<file path="src/rtl/cpup_reg_pkg.sv">
// Shared defaults, register index names and counter-op helpers for the CPU register file.
package cpup_reg_pkg;

  localparam int DEF_DATA_W   = 16;
  localparam int DEF_NUM_REGS = 6;

  // Named register slots
  localparam int REG_A  = 0;
  localparam int REG_B  = 1;
  localparam int REG_C  = 2;
  localparam int REG_P  = 3;
  localparam int REG_S  = 4;
  localparam int REG_ST = 5;

  localparam int                    DEF_PC_IDX   = REG_P;
  localparam int                    DEF_SP_IDX   = REG_S;
  localparam logic [DEF_DATA_W-1:0] DEF_SP_RESET = '1;

  typedef enum logic [1:0] {
    CNT_HOLD = 2'd0,
    CNT_LOAD = 2'd1,
    CNT_INC  = 2'd2,
    CNT_DEC  = 2'd3
  } cnt_op_e;

  // Load beats increment.
  function automatic cnt_op_e pc_op(input logic load, input logic inc);
    if (load)     return CNT_LOAD;
    else if (inc) return CNT_INC;
    else          return CNT_HOLD;
  endfunction

  // Load beats push/pop; push and pop together cancel out.
  function automatic cnt_op_e sp_op(input logic load, input logic inc, input logic dec);
    if (load)             return CNT_LOAD;
    else if (inc && !dec) return CNT_INC;
    else if (dec && !inc) return CNT_DEC;
    else                  return CNT_HOLD;
  endfunction

endpackage

</file>
<file path="src/rtl/reg_counter_cell.sv">
// Loadable up/down counter register used for PC and SP; wraps modulo 2^DATA_W.
module reg_counter_cell
  import cpup_reg_pkg::*;
#(
  parameter int                DATA_W  = DEF_DATA_W,
  parameter logic [DATA_W-1:0] RST_VAL = '0
) (
  input  logic              clk,
  input  logic              rst,
  input  cnt_op_e           op,
  input  logic [DATA_W-1:0] d,
  output logic [DATA_W-1:0] q
);

  localparam logic [DATA_W-1:0] ONE = {{(DATA_W-1){1'b0}}, 1'b1};

  always_ff @(posedge clk) begin
    if (rst) begin
      q <= RST_VAL;
    end else begin
      unique case (op)
        CNT_LOAD: q <= d;
        CNT_INC:  q <= q + ONE;
        CNT_DEC:  q <= q - ONE;
        default:  q <= q;
      endcase
    end
  end

endmodule

</file>
<file path="src/rtl/register_file_p.sv">
// CPU register file: plain registers plus PC/SP counters, priority bus read, sticky read-conflict flag.
module register_file_p
  import cpup_reg_pkg::*;
#(
  parameter int                DATA_W   = DEF_DATA_W,
  parameter int                NUM_REGS = DEF_NUM_REGS,
  parameter int                PC_IDX   = DEF_PC_IDX,
  parameter int                SP_IDX   = DEF_SP_IDX,
  parameter logic [DATA_W-1:0] SP_RESET = '1
) (
  input  logic                clock_in,
  input  logic                reset_in,
  input  logic [DATA_W-1:0]   bus_in,
  input  logic [NUM_REGS-1:0] load_en,
  input  logic [NUM_REGS-1:0] out_en,
  input  logic                pc_inc,
  input  logic                sp_inc,
  input  logic                sp_dec,
  input  logic                conflict_clr,
  output logic [DATA_W-1:0]   bus_out,
  output logic                bus_oe,
  output logic                conflict
);

  if (NUM_REGS < 4 || NUM_REGS > 16) begin : g_bad_num_regs
    $error("register_file_p: NUM_REGS must be within 4..16");
  end
  if (PC_IDX < 0 || PC_IDX >= NUM_REGS || SP_IDX < 0 || SP_IDX >= NUM_REGS) begin : g_bad_idx
    $error("register_file_p: PC_IDX/SP_IDX out of range");
  end
  if (PC_IDX == SP_IDX) begin : g_bad_alias
    $error("register_file_p: PC_IDX and SP_IDX must differ");
  end

  logic [NUM_REGS-1:0][DATA_W-1:0] regs;
  logic                            multi_oe;

  for (genvar i = 0; i < NUM_REGS; i++) begin : g_reg
    if (i == PC_IDX) begin : g_pc
      reg_counter_cell #(.DATA_W(DATA_W), .RST_VAL('0)) u_pc (
        .clk (clock_in),
        .rst (reset_in),
        .op  (pc_op(load_en[i], pc_inc)),
        .d   (bus_in),
        .q   (regs[i])
      );
    end else if (i == SP_IDX) begin : g_sp
      reg_counter_cell #(.DATA_W(DATA_W), .RST_VAL(SP_RESET)) u_sp (
        .clk (clock_in),
        .rst (reset_in),
        .op  (sp_op(load_en[i], sp_inc, sp_dec)),
        .d   (bus_in),
        .q   (regs[i])
      );
    end else begin : g_plain
      always_ff @(posedge clock_in) begin
        if (reset_in)        regs[i] <= '0;
        else if (load_en[i]) regs[i] <= bus_in;
      end
    end
  end

  // Lowest index wins: scan downward so the last hit is the smallest index.
  always_comb begin
    bus_out = '0;
    for (int i = NUM_REGS - 1; i >= 0; i--) begin
      if (out_en[i]) bus_out = regs[i];
    end
  end

  assign bus_oe   = |out_en;
  assign multi_oe = |(out_en & (out_en - 1'b1));

  // A fresh conflict outranks a clear in the same cycle.
  always_ff @(posedge clock_in) begin
    if (reset_in)          conflict <= 1'b0;
    else if (multi_oe)     conflict <= 1'b1;
    else if (conflict_clr) conflict <= 1'b0;
  end

endmodule

</file>
<file path="config.mk">
export PLATFORM = asap7
export DESIGN_NAME = register_file_p
export DESIGN_NICKNAME = d
export VERILOG_FILES = /design/src/rtl/cpup_reg_pkg.sv /design/src/rtl/reg_counter_cell.sv /design/src/rtl/register_file_p.sv
export SDC_FILE = /design/constraint.sdc
export NUM_CORES = 1
export LEC_CHECK = 0
export BUFFER_PORTS_ARGS = -buffer_cell BUFx2_ASAP7_75t_R
export CAP_MARGIN = 20
export CORE_MARGIN = 2
export CORE_UTILIZATION = 45
export CORNER = BC
export DETAILED_ROUTE_END_ITERATION = 8
export GPL_TIMING_DRIVEN = 0
export HOLD_SLACK_MARGIN = 3.0
export RECOVER_POWER = 50
export SYNTH_ARGS = -nofsm -noshare
export SYNTH_HDL_FRONTEND = slang
export SYNTH_HIERARCHICAL = 1
export SYNTH_MINIMUM_KEEP_SIZE = 0
export SYNTH_SLANG_ARGS = --single-unit
</file>
<file path="constraint.sdc">
# times in ps, capacitances in fF
create_clock -name clock_in -period 400 [get_ports clock_in]
set_input_delay 80 -clock clock_in [delete_from_list [all_inputs] [get_ports clock_in]]
set_output_delay 80 -clock clock_in [all_outputs]
set_load 2 [all_outputs]
</file>
# After elaboration in Yosys (flattened, before gate mapping)

Cells that the tools add are included.

Add/sub/neg operators: 5
Equal/unequal tests: 6
Muxes and demuxes: 15
Bitwise logic cells: 1
Reduce and logical (&&, ||, !) cells: 9

Operators with widths:

| kind                                                | number |
|---|---|
| 2-to-1 mux 16 bit                                   | 6 |
| one-hot mux 16 bit (3 select lines)                 | 2 |
| adder 16 x 1 -> 16 bit, second input constant       | 2 |
| subtractor 16 x 1 -> 16 bit, second input constant  | 2 |
| OR reduction 6 bit                                  | 2 |
| 2-to-1 mux 2 bit                                    | 5 |
| equality test 2 bit, second input constant          | 4 |
| bitwise AND 6 bit                                   | 1 |
| nonzero test 3 bit                                  | 2 |
| subtractor 6 x 1 -> 6 bit, second input constant    | 1 |
| equality test 2 x 1 -> 1 bit, second input constant | 2 |
| logical AND 1 bit                                   | 2 |
| logical NOT 1 bit                                   | 2 |
| 2-to-1 mux 1 bit                                    | 2 |
| nonzero test 2 bit                                  | 1 |

Register bits: 97
Bits of input ports: 34
Output and inout port bits: 18
Word-level logic and storage cells: 43

# Logic depth before layout (Yosys ltp)

Gate-level depths: netlist of run 1.

Depth after elaboration: 7
Gate-level depth with buffers: 14
Gate-level depth less buffers: 11

# By module

Netlist of run 1, hierarchy kept.

Modules (own cells, without submodules):

| module                                 | instances | cells each | area an instance (µm²) | seq. area each (µm²) |
|---|---|---|---|---|
| register_file_p                        | 1         | 384        | 49.674                 | 18.954 |
| reg_counter_cell at g_reg[4].g_sp.u_sp | 1         | 241        | 27.556                 | 4.666 |
| reg_counter_cell at g_reg[3].g_pc.u_pc | 1         | 247        | 27.119                 | 4.666 |

# Least setup slack after synthesis of run 1

No wires, ideal clock.

Path type: input to register
Start point: in load_en[3]
End point: reg, netlist name g_reg[3].g_pc.u_pc/q[14]
Setup time: 6.9 ps
Arrival: 333.6 ps
Required time: 393.1 ps
Setup slack: 59.4 ps
Stages on the path: 13
Path buffers: 2
Cell sequence: INVx1 > AND2x2 > BUFx6f > NAND2x2 > INVx3 > BUFx3 > FAx1 > OR4x1 > AO21x1 > AO222x2 > OA211x2 > AO21x1 > OA21x2

Longest elaborated chain between the ends: 3
Elaborated cells between the ends (all ways): 6
Those cells by class: 3 x eq/ne; 2 x mux; 1 x reduce/logical

RTL lines:

| what                                                                      | line                   | source |
|---|---|---|
| start, declared                                                           | register_file_p.sv:14  | `input logic [NUM_REGS-1:0] load_en,` |
| 2-to-1 mux 2 bit *                                                        | cpup_reg_pkg.sv:28     | `if (load) return CNT_LOAD;` |
| equality test 2 bit or equality test 2 x 1 -> 1 bit (tied branches)       | reg_counter_cell.sv:21 | `unique case (op)` |
| one-hot mux 16 bit (3 select lines) or nonzero test 3 bit (tied branches) | -                      |  |

Mark *: on every way between the ends. The rest lies on a longest branch, timed or not.
A chain may end at the register's enable or synchronous reset.

# Worst setup path after layout of run 1

Start point: in load_en[3]
End point: reg, netlist name g_reg[3].g_pc.u_pc/q[14]

Longest elaborated chain between the ends: 3
Elaborated cells between the ends (all ways): 6
Those cells by class: 3 x eq/ne; 2 x mux; 1 x reduce/logical

RTL lines:

| what                                                                      | line |
|---|---|
| 2-to-1 mux 2 bit *                                                        | cpup_reg_pkg.sv:28 |
| equality test 2 bit or equality test 2 x 1 -> 1 bit (tied branches)       | reg_counter_cell.sv:21 |
| one-hot mux 16 bit (3 select lines) or nonzero test 3 bit (tied branches) | - |

Marked as above.

==> results_dict.tcl, run 1 <==
set metrics [dict create \
    clockBufferDepth 2 \
    detail-route-antenna-nets 0 \
    p_seq_share_pct 39.8 \
    ys_ff_latch 97 \
    fin_crit_ps 331 \
    synth_area_leaders "DFFHQNx1 (27%), NAND2x1 (9.9%), OA211x2 (8.7%)" \
    cp_num_buf_inv 5 \
    avgSynthCellArea_um2 0.120 \
    vias 8805 \
    grt_usage_pct 9.48 \
    syn_nets 908 \
    dr.pass1.iters 4 \
    globalplace.congestion 0.614 \
    setup_viol 0 \
    power.leakage_uw 0.0693 \
    skew_ps 4.93 \
    synth_cell_type_count 47 \
    yosysTopAreaCell "DFFHQNx1" \
    routed_via_density 8.41 \
    internal_power_uw 650 \
    vdd_drop_max_mv 3.07 \
    cts_setup_buffers 0 \
    cp-end-kind "flip-flop" \
    critPathRequiredTime_ps 452 \
    drive_above_1_share_pct 36.3 \
    htree_levels 3 \
    grt_start_max_net_pins 23 \
    cellPowerDensity_nw_per_um2 9190 \
    ios 52 \
    area_growth_pct 9.74 \
    hold_path_depth 2 \
    worst_setup_path_start_kind "primary input" \
    io_buffers 49 \
    ctsResizeCount 0 \
    cp_top_family "compound AO/OA/AOI/OAI gates" \
    wl_per_cell_um 2.84 \
    cp.arrival_ps 382 \
    setup_tns_ps 0 \
    cts_tree "done" \
    hold_viol_final 0 \
    synthMostInstantiatedCell "NAND2x1" \
    crit_top_cell "AO21x1" \
    antenna_cells 0 \
    finalPower_uw 1050 \
    yosysWarnings 34 \
    min-delay-path-class "in -> reg" \
    core_area_um2 225 \
    grt_pass1_vias 7653 \
    ys_top_cells_by_count "NAND2x1 (118), DFFHQNx1 (97), INVx1 (92), OA211x2 (78), BUFx2 (67)" \
    fin_cells 1047 \
    tightestPinTransition_ps 85.8 \
    initial_core_util_pct 46.3 \
    cts.sinks 97 \
    async_flop_share_pct 0 \
    fillers 1248 \
    rsz0062_at_grt "false" \
    netSwitchingFraction_pct 38.2 \
    p_clk_share_pct 25.0 \
    path_class "in -> reg" \
    final_nets 968 \
    die_w_um 19.2 \
    overflow 0 \
    rows 55 \
    reg2reg_depth 8 \
    r2r-start "g_reg[3].g_pc.u_pc/q[1]" \
    cp.depth 14 \
    drt_iter0_drc 285 \
    slowest_delay_ps 40 \
    cts_buffers 9 \
    post-route-period-util_pct 82.7 \
    slew_viol_final 0 \
    insertion_delay_ps 54 \
    wirelength_um 2980 \
    drc_errors 0 \
    worstPathCellList "BUFx2 > INVx1 > AND2x2 > BUFx6f > NAND2x2 > INVx3 > BUFx3 > FAx1 > OR4x1 > AO21x1 > AO222x2 > OA211x2 > AO21x1 > OA21x2" \
    hold_path_startpoint "load_en[2]" \
    hold_end "regs[47]" \
    yosysSeqAreaShare_pct 27.1 \
    clk_pin_slew_ps 32 \
    synth_area_um2 104 \
    cts_hold_buf 0 \
    grt_pass1_wl_um 4380 \
    critPathSlowestCell "FAx1" \
    rr_endpoint "g_reg[3].g_pc.u_pc/q[14]" \
    status "completed" \
    ys.flop_type "DFFHQNx1" \
    dieArea_um2 370 \
    fmax_mhz 3020 \
    dpl.hpwl_um 2230 \
    die_y_um 19.2 \
    netlist_instances 872 \
    maxCapViolations 0 \
    power.switching_uw 403 \
    cp_max_fo 10 \
    reg2reg_setup_slack_ps 122 \
    place_inst 1031 \
    p_comb_share_pct 35.2 \
    slew_headroom_pct 73.2 \
    yosysTopAreaCellShare_pct 27.1 \
    cts_root_buf "BUFx4" \
]
## cells in the final DEF, fill, tap and decap left out, types with 13 or more instances in the layout
cell type | Yosys | routed
XNOR2x2 | 14 | 14
AND3x1 | 23 | 23
OAI21x1 | 18 | 18
AND2x2 | 18 | 18
AND4x1 | 26 | 26
DFFHQNx1 | 97 | 97
OR3x1 | 39 | 39
BUFx2 | 67 | 117
AO221x2 | 13 | 13
AO32x1 | 13 | 13
NAND2x1 | 118 | 118
OA211x2 | 78 | 78
OA21x2 | 29 | 29
OR4x1 | 19 | 19
NOR2x1 | 18 | 18
AO21x1 | 57 | 57
INVx1 | 92 | 92
AOI21x1 | 23 | 23
## how the worst max path moves through the flow
stage	start	end	slack, ps
2_1_floorplan	load_en[3]	g_reg[3].g_pc.u_pc/q[14]	59
3_5_place_dp	load_en[3]	g_reg[3].g_pc.u_pc/q[14]	13
6_report	load_en[3]	g_reg[3].g_pc.u_pc/q[14]	69
4_1_cts	load_en[3]	g_reg[3].g_pc.u_pc/q[14]	74
3_3_place_gp	load_en[3]	g_reg[3].g_pc.u_pc/q[14]	15
5_1_grt	load_en[3]	g_reg[3].g_pc.u_pc/q[14]	65
## state kept, by name, summed over array words and instances (netlist names)
signal / cells
g.g_pc.u_pc/q: 16
g.g_sp.u_sp/q: 16
regs: 64
conflict: 1
## routing by layer
metal / routed length [um] / vias up / global-route usage, %
M6: 1 / 0 / 0
M4: 327 / 69 / 2.18
M1: - / 3237 / -
M3: 1500 / 639 / 20.1
M2: 1080 / 4858 / 21.8
M5: 72 / 2 / 1.63
M7: 0 / - / 0
## worst register-to-register path, delay by kind of cell (launching register included)
kind            cells  stage delay [ps]
flops               1               54
compound gates      5              123
simple gates        1               33
fa+ha+maj           1               43
buf+inv             1               26
## cell families (layout without fill, tap and decap cells)
kind of cell / after synthesis / count (layout) / synth area share [%]
xor gates and xnor gates: 20 / 20 / 3.13
DFF: 97 / 97 / 27.1
buffers and inverters: 180 / 245 / 10.9
AOI/OAI and AO/OA: 283 / 283 / 32.5
adders and majority gates: 3 / 3 / 0.517
and+or+nand+nor: 289 / 289 / 25.8
## power groups by stage
stage	Clock, uW	Sequential, uW	Combinational (uW)
after floorplan	0	430	306
after global placement	0	432	365
after detailed placement	0	433	367
after CTS	265	419	368
after global routing	275	421	383
final	263	419	370
## layout make-up
| cell class | count | area (um^2) | share of cell area, % |
|---|---|---|---|
| Timing Repair Buffer | 49 | 3.57 | 3.12 |
| Tap cell | 110 | 3.21 | 2.80 |
| Buffer | 86 | 7.14 | 6.24 |
| Sequential cell | 97 | 28.3 | 24.7 |
| Multi-Input combinational cell | 595 | 64.7 | 56.5 |
| Clock inverter | 7 | 2.54 | 2.22 |
| Clock buffer | 9 | 0.919 | 0.802 |
| Inverter | 94 | 4.18 | 3.65 |
## through the flow
stage	area, um^2	utilization, %	worst slack [ps]	hold WS [ps]
floorplan	104	-	59.4	49.9
global placement	111	49.3	14.5	51.3
detailed placement	111	49.3	12.8	51.1
CTS	115	50.9	73.5	44.1
global route	115	50.8	65.2	42.8
finish	115	50.8	69.0	46.9
Note: power is estimated with default switching activity, not from simulation.
==> run 2: changes to the inputs <==
--- a/config.mk
+++ b/config.mk
@@ -5,6 +5,7 @@
 export SDC_FILE = /design/constraint.sdc
 export NUM_CORES = 1
 export LEC_CHECK = 0
+export ABC_AREA = 1
 export BUFFER_PORTS_ARGS = -buffer_cell BUFx2_ASAP7_75t_R
 export CAP_MARGIN = 20
 export CORE_MARGIN = 2
==> constraint.sdc (replaced) <==
# times in ps, capacitances in fF
create_clock -name clock_in -period 340 [get_ports clock_in]
set_input_delay 68 -clock clock_in [delete_from_list [all_inputs] [get_ports clock_in]]
set_output_delay 68 -clock clock_in [all_outputs]
set_load 2 [all_outputs]
==> results_dict.tcl, run 2 <==
set metrics [dict create \
    status "completed" \
    power.leakage_uw 0.0768 \
    critPathRequiredTime_ps 383 \
    hold_slack_ps 31.9 \
    dpl_cell_area_um2 124 \
    critPathSlowestCell "FAx1" \
    synth_cell_type_count 35 \
    die_w_um 20.2 \
    worstPathCellList "BUFx2 > INVx1 > AND2x2 > OA21x2 > NAND2x2 > BUFx6f > INVx1 > FAx1 > INVx1 > NAND3x1 > OAI21x1 > NAND2x1 > AOI21x1 > OAI21x1 > AOI21x1 > OAI21x1" \
    ctsResizeCount 0 \
    insertion_delay_ps 54 \
    grt_pass1_vias 7625 \
    p_clk_share_pct 23.2 \
    dr_wl_m3_um 1460 \
    io_buffers 45 \
    m4WireLength_um 262 \
    ys_ff_latch 97 \
    rsz0062_at_grt "false" \
    async_flop_share_pct 0 \
    cts_buffers 9 \
    wl_m2_um 1210 \
    path_class "in -> reg" \
    die_y_um 20.2 \
    cellPowerDensity_nw_per_um2 10200 \
    cts_tree "done" \
    cts_hold_buf 0 \
    synthMostInstantiatedCell "NAND2x1" \
    slew_viol_final 0 \
    initial_core_util_pct 45.9 \
    dieArea_um2 407 \
    slowest_delay_ps 26 \
    utilization_pct 49.4 \
    wl_per_cell_um 2.48 \
    grt_pass1_wl_um 4430 \
    most-common-layout-cells "NAND2x1 (183), INVx1 (175), AOI21x1 (100)" \
    post-route-period-util_pct 81.9 \
    syn_nets 1063 \
    core_area_um2 256 \
    min-delay-path-class "in -> reg" \
    cts_setup_buffers 0 \
    wirelength_um 2990 \
    netlist_instances 1027 \
    hold_viol_final 0 \
    p_seq_share_pct 37.6 \
    htree_levels 3 \
    worst_setup_path_start_kind "primary input" \
    overflow 0 \
    netSwitchingFraction_pct 38.9 \
    internal_power_uw 792 \
    cp_max_fo 10 \
    top_layer "M5" \
    vias 8755 \
    vdd_drop_max_mv 3.89 \
    largestRegisters "regs: 64 flops, g.g_pc.u_pc/q: 16 flops, g.g_sp.u_sp/q: 16 flops" \
    largest_reg_flops 64 \
    cp.arrival_ps 322 \
    fmax_mhz 3590 \
    layout_commonest_cell "NAND2x1" \
    slew_headroom_pct 81.7 \
    setup_viol 0 \
    yosysTopAreaCell "DFFHQNx1" \
    fin_crit_ps 279 \
    power.switching_uw 505 \
    setup_tns_ps 0 \
    rows 59 \
    clockBufferDepth 2 \
    detail-route-antenna-nets 0 \
    cts.sinks 97 \
    ios 52 \
    dr.pass1.iters 4 \
    top_register "regs" \
    antenna_cells 0 \
    globalplace.congestion 0.593 \
    tightestPinTransition_ps 58.5 \
    maxCapViolations 0 \
    p_comb_share_pct 39.3 \
    ys_top_cells_by_count "NAND2x1 (183), INVx1 (175), AOI21x1 (100), DFFHQNx1 (97), OAI21x1 (72)" \
    grt_start_max_net_pins 19 \
    final_nets 1119 \
    finalInstanceArea_um2 127 \
    yosysWarnings 34 \
    synth_area_um2 118 \
    ys.flop_type "DFFHQNx1" \
    clk_pin_slew_ps 25 \
    avgSynthCellArea_um2 0.115 \
    routed_via_density 7.26 \
    skew_ps 4.71 \
    synth_area_leaders "DFFHQNx1 (24%), NAND2x1 (14%), AOI21x1 (9.9%)" \
    yosysTopAreaCellShare_pct 24.0 \
    dpl.hpwl_um 2390 \
    cts_root_buf "BUFx4" \
    cp-end-kind "flip-flop" \
    drive_above_1_share_pct 28.2 \
    drt_iter0_drc 194 \
    drc_errors 0 \
    fillers 1482 \
    yosysSeqAreaShare_pct 24.0 \
    grt_usage_pct 8.75 \
    area_growth_pct 7.73 \
]
-- run 2: cell types whose count changed after synthesis, sizes merged, moves of 16 or more --
cell	delta
INV	+88
AOI21	+77
NAND2	+68
XOR2	+57
OAI21	+54
NOR2	+46
OR3	-37
BUF	-31
AND4	-26
AND3	-21
OR4	-18
XNOR2	-17
NAND3	+16
-- run 2: layer usage --
| layer | vias up | track usage [%] |
|---|---|---|
| M7 | - | 0 |
| M3 | 433 | 17.8 |
| M4 | 45 | 2.13 |
| M6 | 0 | 0 |
| M5 | 0 | 1.45 |
| M2 | 4872 | 21.0 |
| M1 | 3405 | - |
-- run 2: through the flow --
step | total power (uW) | setup slack (ps) | std cells
final | 1300 | 61.5 | 1206
after global routing | 1330 | 51.0 | 1206
after CTS | 1300 | 62.7 | 1206
after detailed placement | 1010 | 4.39 | 1190
after global placement | 1010 | 3.83 | 1190
after floorplan | 937 | 40.9 | 1027
-- run 2: kinds of logic (layout without fill, tap and decap cells) --
logic type,count (synthesis),count (layout),synth area share (%)
XOR/XNOR,60,60,8.22
adder cells (fa/ha/maj),2,2,0.347
AO/OA/AOI/OAI,339,339,32.3
AND/OR/NAND/NOR,292,292,23.8
buffers and inverters,237,298,11.3
flip-flops,97,97,24.0
-- run 2: area by class of cell --
cell class	instances	area (um^2)	share of cell area (%)
Buffer	55	5.10	4.03
Tap cell	118	3.44	2.71
Sequential cell	97	28.3	22.3
Multi-Input combinational cell	693	76.1	60.0
Inverter	182	8.09	6.38
Clock inverter	6	1.09	0.863
Timing Repair Buffer	45	3.28	2.59
Clock buffer	10	1.36	1.07
-- run 2: worst max-delay path, delay by kind of cell --
family                     cells  cell delay (ps)
buffers and inverters          5               70
and+or+nand+nor                4               75
AOI/OAI and AO/OA              6               76
adders and majority gates      1               26
-- run 2: worst paths after layout --
path | start | endpoint | slack [ps] | depth (start not counted)
worst min-delay path | bus_in[14] | g_reg[4].g_sp.u_sp/q[14] | 32 | 3
worst min register to register | regs[18] | regs[18] | 53 | 2
worst max-delay path | sp_inc | g_reg[4].g_sp.u_sp/q[12] | 61 | 16
worst max register to register | g_reg[3].g_pc.u_pc/q[0] | g_reg[3].g_pc.u_pc/q[12] | 109 | 9
-- run 2: power groups by stage --
stage                     clock network (uW)  logic (uW)  registers [uW]
after floorplan                            0         438             499
after global placement                     0         508             503
after detailed placement                   0         508             503
after CTS                                300         510             487
after global routing                     314         531             489
final                                    300         509             487
==> run 3: changes to the inputs <==
==> constraint.sdc (replaced) <==
# times in ps, capacitances in fF
create_clock -name clock_in -period 260 [get_ports clock_in]
set_input_delay 52 -clock clock_in [delete_from_list [all_inputs] [get_ports clock_in]]
set_output_delay 52 -clock clock_in [all_outputs]
set_load 2 [all_outputs]
==> results_dict.tcl, run 3 (synthesized netlist as in run 2, its figures left out) <==
set metrics [dict create \
    drive_above_1_share_pct 29.4 \
    power.leakage_uw 0.0777 \
    grt_pass1_wl_um 4470 \
    hold_path_depth 3 \
    grt_pass1_vias 7787 \
    hold_path_startpoint "bus_in[14]" \
    dpl_cell_area_um2 125 \
    fillers 1450 \
    drt_iter0_drc 145 \
    slew_viol_final 0 \
    post-route-period-util_pct 96.4 \
    vdd_drop_max_mv 4.09 \
    cts_tree "done" \
    fmax_mhz 3990 \
    place_inst 1190 \
    cts.sinks 97 \
    skew_ps 4.71 \
    finalInstanceArea_um2 128 \
    dpl.hpwl_um 2420 \
    final_nets 1124 \
    cp-end-kind "output port" \
    overflow 0 \
    dr.pass1.iters 3 \
    cts_hold_buf 0 \
    maxCapViolations 0 \
    setup_viol 0 \
    ios 52 \
    hold_viol_final 0 \
    fin_cells 1211 \
    most-common-layout-cells "NAND2x1 (183), INVx1 (170), AOI21x1 (100)" \
    detail-route-antenna-nets 0 \
    layout_commonest_cell "NAND2x1" \
    rsz0062_at_grt "false" \
    io_buffers 45 \
    drc_errors 0 \
    initial_core_util_pct 45.9 \
    die_w_um 20.2 \
    insertion_delay_ps 54 \
    fin_crit_ps 251 \
    top_register "regs" \
    place_ws_ps -53.7 \
    largest_reg_flops 64 \
    largestRegisters "regs: 64 flops, g.g_pc.u_pc/q: 16 flops, g.g_sp.u_sp/q: 16 flops" \
    cts_root_buf "BUFx4" \
    r2r-start "g_reg[3].g_pc.u_pc/q[3]" \
    routed_via_density 7.29 \
    finalWorstSetupSlack_ps 9.45 \
    area_growth_pct 8.60 \
    grt_usage_pct 8.83 \
    reg2reg_depth 10 \
    grt_start_max_net_pins 21 \
    status "completed" \
    critPathRequiredTime_ps 208 \
    setup_tns_ps 0 \
    cellPowerDensity_nw_per_um2 13200 \
    vias 8825 \
    cp.arrival_ps 199 \
    path_class "reg -> out" \
    hold_end "g_reg[4].g_sp.u_sp/q[14]" \
    clockBufferDepth 2 \
    tightestPinTransition_ps 58.5 \
    antenna_cells 0 \
    dieArea_um2 407 \
    finalPower_uw 1680 \
    htree_levels 3 \
    reg2reg_setup_slack_ps 31 \
    core_area_um2 256 \
    die_y_um 20.2 \
    worst_setup_path_start_kind "flip-flop" \
    rows 59 \
    cp_max_fo 5 \
    wirelength_um 3020 \
    slew_headroom_pct 81.7 \
    clk_pin_slew_ps 25 \
    cts_buffers 9 \
    rr_endpoint "g_reg[3].g_pc.u_pc/q[13]" \
    globalplace.congestion 0.598 \
    min-delay-path-class "in -> reg" \
    wl_per_cell_um 2.50 \
]
==> run 3: cell types whose count changed in the layout (fill, tap and decap cells not counted), sizes merged <==
cell,before,now
BUF,110,114
CKINVDC,2,4
INV,186,185
==> run 3: area by class of cell <==
| cell class | instances | area, um^2 | area share, % |
|---|---|---|---|
| sequential | 97 | 28.3 | 22.2 |
| timing repair buffer | 50 | 3.72 | 2.91 |
| clock inverter | 7 | 1.66 | 1.30 |
| inverter | 182 | 8.34 | 6.53 |
| tap | 118 | 3.44 | 2.69 |
| buffer | 55 | 5.19 | 4.06 |
| clock buffer | 9 | 0.919 | 0.719 |
| multi-input combinational | 693 | 76.2 | 59.6 |
==> run 3: worst max-delay path by stage <==
stage,endpoint,from,slack [ps]
2_1_floorplan,g_reg[4].g_sp.u_sp/q[12],sp_inc,-7
6_report,bus_out[2],g_reg[3].g_pc.u_pc/q[2],9
4_1_cts,bus_out[10],g_reg[4].g_sp.u_sp/q[10],3
3_5_place_dp,g_reg[4].g_sp.u_sp/q[12],sp_inc,-54
3_3_place_gp,g_reg[4].g_sp.u_sp/q[12],sp_inc,-54
5_1_grt,bus_out[2],g_reg[3].g_pc.u_pc/q[2],1
==> run 3: repair_timing <==
item,CTS,global route
pin swaps,0,1
gates resized for setup,1,5
setup buffers,0,5
setup endpoints to repair,1,7
==> run 3: worst max-delay path: stages (launching register included) <==
cell and delay (ps):
DFFHQNx1 53, INVx1 23, NAND3x1 21, NAND2x1 11, OAI21x1 13, NAND2x1 7, BUFx2 16
==> run 3: metrics by stage <==
stage	hold WS (ps)	utilization [%]
finish	18.2	49.8
global route	15.4	49.8
CTS	15.2	49.6
detailed placement	51.1	48.6
global placement	51.0	48.6
floorplan	46.7	-
==> run 3: power breakdown <==
part           internal (uW)  switching, uW
sequential               607           30.2
clock                    117            254
combinational            277            395
==> run 3: layer usage <==
| layer | vias to the layer above | global-route usage, % | wire length (um) |
|---|---|---|---|
| M1 | 3416 | - | - |
| M2 | 4930 | 20.8 | 1220 |
| M3 | 432 | 17.8 | 1460 |
| M4 | 47 | 2.45 | 264 |
| M5 | 0 | 1.75 | 75 |
| M6 | 0 | 0 | 0 |
| M7 | - | 0 | 0 |
